--- config.mk ---
export PLATFORM = asap7
export DESIGN_NAME = awgn_stats_monitor
export DESIGN_NICKNAME = d
export VERILOG_FILES = /design/src/rtl/awgn_stats_monitor.sv
export SDC_FILE = /design/constraint.sdc
export NUM_CORES = 2
export LEC_CHECK = 0
export ABC_AREA = 1
export BUFFER_PORTS_ARGS = -buffer_cell BUFx2_ASAP7_75t_R
export CORE_AREA = 1 1 28.8 29
export CORNER = BC
export DETAILED_ROUTE_END_ITERATION = 12
export DIE_AREA = 0 0 29.8 30
export GPL_TIMING_DRIVEN = 0
export PLACE_DENSITY = 0.84
export SLEW_MARGIN = 20
export SYNTH_ARGS = -nofsm -noshare
export SYNTH_HDL_FRONTEND = slang
export SYNTH_SLANG_ARGS = --single-unit
--- constraint.sdc ---
# times in ps, capacitances in fF
create_clock -name clk -period 950 [get_ports clk]
set_input_delay 190 -clock clk [delete_from_list [all_inputs] [get_ports clk]]
set_output_delay 190 -clock clk [all_outputs]
set_load 0.5 [all_outputs]
--- src/rtl/awgn_stats_monitor.sv ---
// awgn_stats_monitor
// Block statistics engine for a two-channel AWGN sample stream. After a start it
// takes 2**N_LOG2 valid sample pairs and accumulates, per channel, the signed sum,
// the sum of squares, the peak magnitude and the count of samples whose magnitude
// reaches TAIL. Arithmetic is a two-stage pipeline:
//   stage 1: sign extension, |x|, |x|*|x| and the tail compare;
//   stage 2: accumulation.
// A one-cycle done pulse marks the point where the results become final.
module awgn_stats_monitor #(
    parameter int          W      = 16,
    parameter int          N_LOG2 = 10,
    parameter int unsigned TAIL   = 8192
) (
    input  logic                       clk,
    input  logic                       reset,
    input  logic                       start,
    input  logic                       abort,
    input  logic                       v,
    input  logic signed [W-1:0]        x0,
    input  logic signed [W-1:0]        x1,
    output logic                       busy,
    output logic                       done,
    output logic                       res_valid,
    output logic signed [W+N_LOG2-1:0] sum0,
    output logic signed [W+N_LOG2-1:0] sum1,
    output logic [2*W+N_LOG2-1:0]      sq0,
    output logic [2*W+N_LOG2-1:0]      sq1,
    output logic [W-1:0]               pk0,
    output logic [W-1:0]               pk1,
    output logic [N_LOG2:0]            tail0,
    output logic [N_LOG2:0]            tail1
);

    // Accumulator widths are chosen so that N copies of the most negative
    // sample cannot overflow.
    localparam int SW = W + N_LOG2;
    localparam int QW = 2 * W + N_LOG2;
    localparam int TW = N_LOG2 + 1;

    typedef enum logic [1:0] {
        S_IDLE  = 2'd0,
        S_ACCUM = 2'd1,
        S_DRAIN = 2'd2
    } state_t;

    state_t             r_state;
    state_t             w_state_next;
    logic [N_LOG2-1:0]  r_cnt;
    logic               r_s1_valid;
    logic               r_done;
    logic               r_res_valid;
    logic               w_accept;
    logic               w_clear;
    logic               w_last;
    logic               w_busy;
    logic               w_done_next;

    logic signed [W-1:0] w_x     [2];
    logic [SW-1:0]       w_sum_o [2];
    logic [QW-1:0]       w_sq_o  [2];
    logic [W-1:0]        w_pk_o  [2];
    logic [TW-1:0]       w_tail_o[2];

    // Abort always wins over start, so an aborted start leaves everything untouched.
    assign w_clear  = (r_state == S_IDLE) && start && !abort;
    assign w_accept = (r_state == S_ACCUM) && v && !abort;
    assign w_last   = (r_cnt == {N_LOG2{1'b1}});

    assign w_x[0] = x0;
    assign w_x[1] = x1;

    // FSM state register
    always_ff @(posedge clk or posedge reset) begin
        if (reset) r_state <= S_IDLE;
        else       r_state <= w_state_next;
    end

    // FSM next state. DRAIN stays until the last pair has left stage 1.
    always_comb begin
        w_state_next = r_state;
        case (r_state)
            S_IDLE: begin
                if (start && !abort) w_state_next = S_ACCUM;
            end
            S_ACCUM: begin
                if (abort)                 w_state_next = S_IDLE;
                else if (v && w_last)      w_state_next = S_DRAIN;
            end
            S_DRAIN: begin
                if (abort || !r_s1_valid)  w_state_next = S_IDLE;
            end
            default: w_state_next = S_IDLE;
        endcase
    end

    // FSM outputs. done is raised as DRAIN leaves with the last pair already summed.
    always_comb begin
        w_busy      = (r_state != S_IDLE);
        w_done_next = (r_state == S_DRAIN) && !r_s1_valid && !abort;
    end

    // Pair counter, stage-1 valid flag, done pulse and result-valid flag
    always_ff @(posedge clk or posedge reset) begin
        if (reset) begin
            r_cnt       <= '0;
            r_s1_valid  <= 1'b0;
            r_done      <= 1'b0;
            r_res_valid <= 1'b0;
        end else begin
            r_s1_valid <= w_accept;
            r_done     <= w_done_next;
            if (w_clear)          r_cnt <= '0;
            else if (w_accept)    r_cnt <= r_cnt + 1'b1;
            if (w_clear)          r_res_valid <= 1'b0;
            else if (w_done_next) r_res_valid <= 1'b1;
        end
    end

    genvar gi;
    generate
        for (gi = 0; gi < 2; gi++) begin : g_ch
            logic [W-1:0]   w_mag;
            logic [2*W-1:0] w_sq;
            logic           w_tail;
            logic [SW-1:0]  r_s1_sx;
            logic [W-1:0]   r_s1_mag;
            logic [2*W-1:0] r_s1_sq;
            logic           r_s1_tail;
            logic [SW-1:0]  r_sum;
            logic [QW-1:0]  r_sq;
            logic [W-1:0]   r_pk;
            logic [TW-1:0]  r_tail;

            // The negation of the most negative sample wraps back to the same bit
            // pattern, which read as unsigned is exactly 2**(W-1).
            assign w_mag  = w_x[gi][W-1] ? $unsigned(-w_x[gi]) : $unsigned(w_x[gi]);
            assign w_sq   = {{W{1'b0}}, w_mag} * {{W{1'b0}}, w_mag};
            assign w_tail = ({{(32-W){1'b0}}, w_mag} >= TAIL);

            // Stage 1: capture the per-sample terms of each accepted pair
            always_ff @(posedge clk or posedge reset) begin
                if (reset) begin
                    r_s1_sx   <= '0;
                    r_s1_mag  <= '0;
                    r_s1_sq   <= '0;
                    r_s1_tail <= 1'b0;
                end else if (w_accept) begin
                    r_s1_sx   <= {{N_LOG2{w_x[gi][W-1]}}, w_x[gi]};
                    r_s1_mag  <= w_mag;
                    r_s1_sq   <= w_sq;
                    r_s1_tail <= w_tail;
                end
            end

            // Stage 2: fold stage-1 terms into the block accumulators
            always_ff @(posedge clk or posedge reset) begin
                if (reset) begin
                    r_sum  <= '0;
                    r_sq   <= '0;
                    r_pk   <= '0;
                    r_tail <= '0;
                end else if (w_clear) begin
                    r_sum  <= '0;
                    r_sq   <= '0;
                    r_pk   <= '0;
                    r_tail <= '0;
                end else if (r_s1_valid) begin
                    r_sum  <= r_sum + r_s1_sx;
                    r_sq   <= r_sq + {{N_LOG2{1'b0}}, r_s1_sq};
                    r_tail <= r_tail + {{N_LOG2{1'b0}}, r_s1_tail};
                    if (r_s1_mag > r_pk) r_pk <= r_s1_mag;
                end
            end

            assign w_sum_o[gi]  = r_sum;
            assign w_sq_o[gi]   = r_sq;
            assign w_pk_o[gi]   = r_pk;
            assign w_tail_o[gi] = r_tail;
        end
    endgenerate

    assign busy      = w_busy;
    assign done      = r_done;
    assign res_valid = r_res_valid;
    assign sum0      = $signed(w_sum_o[0]);
    assign sum1      = $signed(w_sum_o[1]);
    assign sq0       = w_sq_o[0];
    assign sq1       = w_sq_o[1];
    assign pk0       = w_pk_o[0];
    assign pk1       = w_pk_o[1];
    assign tail0     = w_tail_o[0];
    assign tail1     = w_tail_o[1];

endmodule
# Word-level counts from Yosys, hierarchy flattened

Cells that the tools add are included.

Bits in registers: 335
Output and inout bits: 193
Word-level logic and storage cells: 92

$add $sub $neg: 9
Multipliers: 2
Magnitude comparators: 4
Eq/ne operators: 6
Muxes and demuxes: 29
Reductions and logical operators: 21

Operators with widths:

| operator                | number |
|---|---|
| $mux W42                | 4 |
| $mux W16                | 8 |
| $mux W26                | 4 |
| $add A42 B32 Y42        | 2 |
| $mul A16 B16 Y32        | 2 |
| $add A26 B26 Y26        | 2 |
| $mux W11                | 4 |
| $ge A16 B14 Y1 const B  | 2 |
| $gt A16 B16 Y1          | 2 |
| $neg A16 Y16            | 2 |
| $add A11 B1 Y11         | 2 |
| $mux W10                | 2 |
| $reduce_bool A2 Y1      | 6 |
| $add A10 B1 Y10 const B | 1 |
| $eq A10 B10 Y1 const B  | 1 |
| $logic_and A1 B1 Y1     | 8 |
| $mux W2                 | 4 |
| $pmux W2 S3             | 1 |
| $reduce_and A2 Y1       | 2 |
| $ne A3 B2 Y1 const B    | 1 |
| $reduce_and A3 Y1       | 1 |
| $eq A2 B1 Y1 const B    | 1 |
| $eq A2 B2 Y1 const B    | 1 |
| $logic_not A1 Y1        | 2 |
| 5 further kinds         | 6 |

# Longest topological paths before layout

Depth after elaboration: 5
Mapped depth: 37
Depth with buffers taken out: 34

# Least setup slack after synthesis

OpenSTA, ideal clock, no wires.

Path type: input to register
From: in x1[1]
To: reg g_ch[1].r_s1_sq[28]
Arrival: 852.1 ps
Setup slack: 82.9 ps
Stages: 31
Buffers on the path: 2
Path through: BUFx3 > NOR2x2 > AND2x4 > AND2x2 > AO21x1 > XOR2x2 > INVx1 > BUFx2 > NAND2x1 > FAx1 > FAx1 > XOR2x2 > FAx1 > INVx1 > FAx1 > INVx1 > FAx1 > XOR2x2 > AO21x1 > AO21x1 > AO21x1 > AO21x1 > AO21x1 > AO21x1 > NOR2x1 > INVx1 > NAND2x1 > INVx1 > AOI21x1 > OAI21x1 > NAND2x1

Cells in the longest elaborated chain, start to end: 3

Ends and longest elaborated chain:

| element                | line | text |
|---|---|---|
| start: declaration     | 20   | `input logic signed [W-1:0] x1,` |
| $neg A16 Y16           | 136  | `assign w_mag = w_x[gi][W-1] ? $unsigned(-w_x[gi]) : $unsigned(w_x[gi]);` |
| $mux W16 *             | 136  |  |
| $mul A16 B16 Y32 *     | 137  | `assign w_sq = {{W{1'b0}}, w_mag} * {{W{1'b0}}, w_mag};` |
| end signal: assignment | 150  | `r_s1_sq <= w_sq;` |
| end: declaration       | 127  | `logic [2*W-1:0] r_s1_sq;` |

Every way passes the cells marked *; elsewhere a longest branch is shown, timed or not.
A chain may end at the register's enable or synchronous reset.

# Worst setup path in the final report

Ends and elaborated chain as after synthesis.

==> results.toml <==
[synthesis]
avgSynthCellArea_um2 = 0.120
async_flop_share = 1.00
ys_warn_count = 1
synthCells = 4021
synth_cell_types = 46
synth_ff_type = "DFFASRHQNx1"
syn_area_um2 = 482
ys_seq_area_frac = 0.256
ys_ff_latch = 325

[setup_path]
cp_common_cell = "AO21x1"
crit_fanout = 10
crit_required_ps = 1002
cp-start-kind = "primary input"
worstReg2RegStart = "g_ch[1].r_s1_sx[0]"
critPathKind = "in -> reg"
cpPeakStageDelay_ps = 72
worstSetupEndpointType = "register"
worstPathArrival_ps = 928
slowest_stage = "FAx1"
cp-startpoint = "x1[1]"

[die]
dieHeight_um = 30
coreArea_um2 = 772
ioPinCount = 230
rows = 103
initial_core_util = 0.625
fp.dieArea_um2 = 894
fp.dieW_um = 29.8

[clock_network]
cts-hold-fix-buffers = 0
cts_made_buffers = 20
clk_pin_slew_worst_paths_ps = 13
cts_setup_buffers = 0
htreeDepth = 1
cts_resized = 0
clk_latency_ps = 75
clkSinkCount = 325
cts.path.max_buffers = 3
cts-root-buf = "BUFx8"
cts_tree = "built"

[sta]
hold_violations = 0
slew_viol_final = 0
worst_slack_ps = 74.4
slew_headroom = 0.659
max_freq_mhz = 1140
finalSetupViolCount = 0
worst_pin_slew_ps = 109
clock_skew_ps = 8.56
period_share = 0.922
period_needed_ps = 876
rsz0062_at_grt = "false"
holdWs_ps = 38.7

[global_route]
gr-total-overflow = 0
grt_pass1_vias = 32479
grt_max_degree = 48
track_usage = 0.150
grt_pass1_wl_um = 17300

[drt]
routed_wl_um = 11300
drt.antenna.violating_nets = 0
vias = 36138
vias_per_cell = 7.42
drt_iter0_drc = 884
first_pass_iters = 6
wl_per_cell_um = 2.32
drcViolationCount = 0

[run_status]
status = "completed"

[placed_design]
pre_cts_ws_ps = 13.9
dp_hpwl_um = 9410
routabilityCongestion = 0.632
numPortBuffers = 223

[finish]
nets = 4859
area_delta_synth_final_pct = 10.2
antennaDiodeCount = 0
final_common_cell = "INVx1"
final_cell_mix = "INVx1 (856), NOR2x1 (418), AO21x1 (379)"
layout-drive-gt1-share = 0.278

[min_path]
hp-start = "sum1[12]"
hold_path_class = "reg -> reg"

[flow_run]
drv_cap = 0
==> routing by layer <==
layer | vias up | track usage | wire [um]
M7 | - | 0 | 0
M6 | 0 | 0 | 4
M5 | 6 | 0.0216 | 266
M4 | 254 | 0.0462 | 1890
M3 | 3082 | 0.306 | 5450
M2 | 19831 | 0.362 | 3690
M1 | 12965 | - | -
==> logic make-up after synthesis <==
family	share of synthesized area
compound gates	0.196
other cells	0.0000907
xor+xnor	0.125
flops	0.256
buf+inv	0.0983
fa+ha+maj	0.0999
simple gates	0.225
==> flip-flops by register name, summed over array words and instances, names as in the netlist, 26 cells and up <==
register / cells
g_ch.r_s1_sq: 58
sum0: 26
g_ch.r_s1_sx: 32
sum1: 26
sq1: 42
sq0: 42
g_ch.r_s1_mag: 28
==> area by class of cell <==
| class | instances | area [um2] |
|---|---|---|
| Tap cell | 258 | 7.52 |
| Clock inverter | 9 | 1.43 |
| Multi-Input combinational cell | 2704 | 312 |
| Clock buffer | 26 | 7.30 |
| Timing Repair Buffer | 230 | 18.5 |
| Sequential cell | 325 | 123 |
| Fill cell | 4129 | 241 |
| Buffer | 121 | 9.10 |
| Inverter | 870 | 38.3 |
| Tie cell | 325 | 14.2 |
==> synth_stat cells (5+ instances only) <==
cell         count  area [um2]
INVx1          857        37.5
NOR2x1         418        36.6
AO21x1         379        33.2
AND2x2         341        29.8
XOR2x2         337        54.0
DFFASRHQNx1    325         123
FAx1           225        45.9
NAND2x1        221        19.3
AND3x1         119        10.4
BUFx2          112        8.16
AO32x1          99        11.5
AOI21x1         81        9.45
OA21x2          80        8.16
OAI21x1         73        8.51
AO22x1          65        8.53
OAI22x1         41        5.98
OR2x2           38        3.32
XNOR2x2         36        5.77
AOI22x1         17        2.48
MAJx2           17        2.23
NAND3x1         14        2.25
OA211x2         14        1.63
AND4x1          13        1.33
AO221x1         13        1.90
INVx2           11       0.642
AOI221x1         9        1.84
AND5x1           8       0.933
NOR2x2           7        1.02
OR4x1            7       0.714
AOI211x1         5       0.875
BUFx3            5       0.437
OR3x1            5       0.437
OR5x1            5       0.583
==> worst paths after layout <==
| kind | to | slack [ps] | depth (start not counted) |
|---|---|---|---|
| worst min-delay path | sum1[12] | 39 | 1 |
| worst max-delay path | g_ch[1].r_s1_sq[28] | 74 | 31 |
| max in group asynchronous | g_ch[0].r_s1_mag[12] | 653 | 5 |
| min in group asynchronous | sq1[30] | 129 | 2 |
| worst max register to register | sum1[25] | 293 | 33 |
| worst min register to register | sum1[12] | 39 | 1 |
==> through the flow <==
| step | instances | utilization | area [um2] | setup TNS, ps |
|---|---|---|---|---|
| final | 4868 | 0.688 | 531 | 0 |
| after global routing | 4868 | 0.688 | 531 | 0 |
| after CTS | 4868 | 0.688 | 531 | 0 |
| after detailed placement | 4833 | 0.677 | 522 | 0 |
| after global placement | 4826 | 0.674 | 520 | -10721 |
| after floorplan | 4345 | - | 496 | 0 |
==> critical path: cells and delay by family <==
kind,cells,cell delay [ps]
adders and majority gates,5,254
AOI/OAI and AO/OA,9,147
buffers and inverters,7,111
xor gates and xnor gates,3,109
and+or+nand+nor,7,103
Power is not shown: default switching activity piles up to over one toggle a cycle in this logic, so the estimate is an artifact.
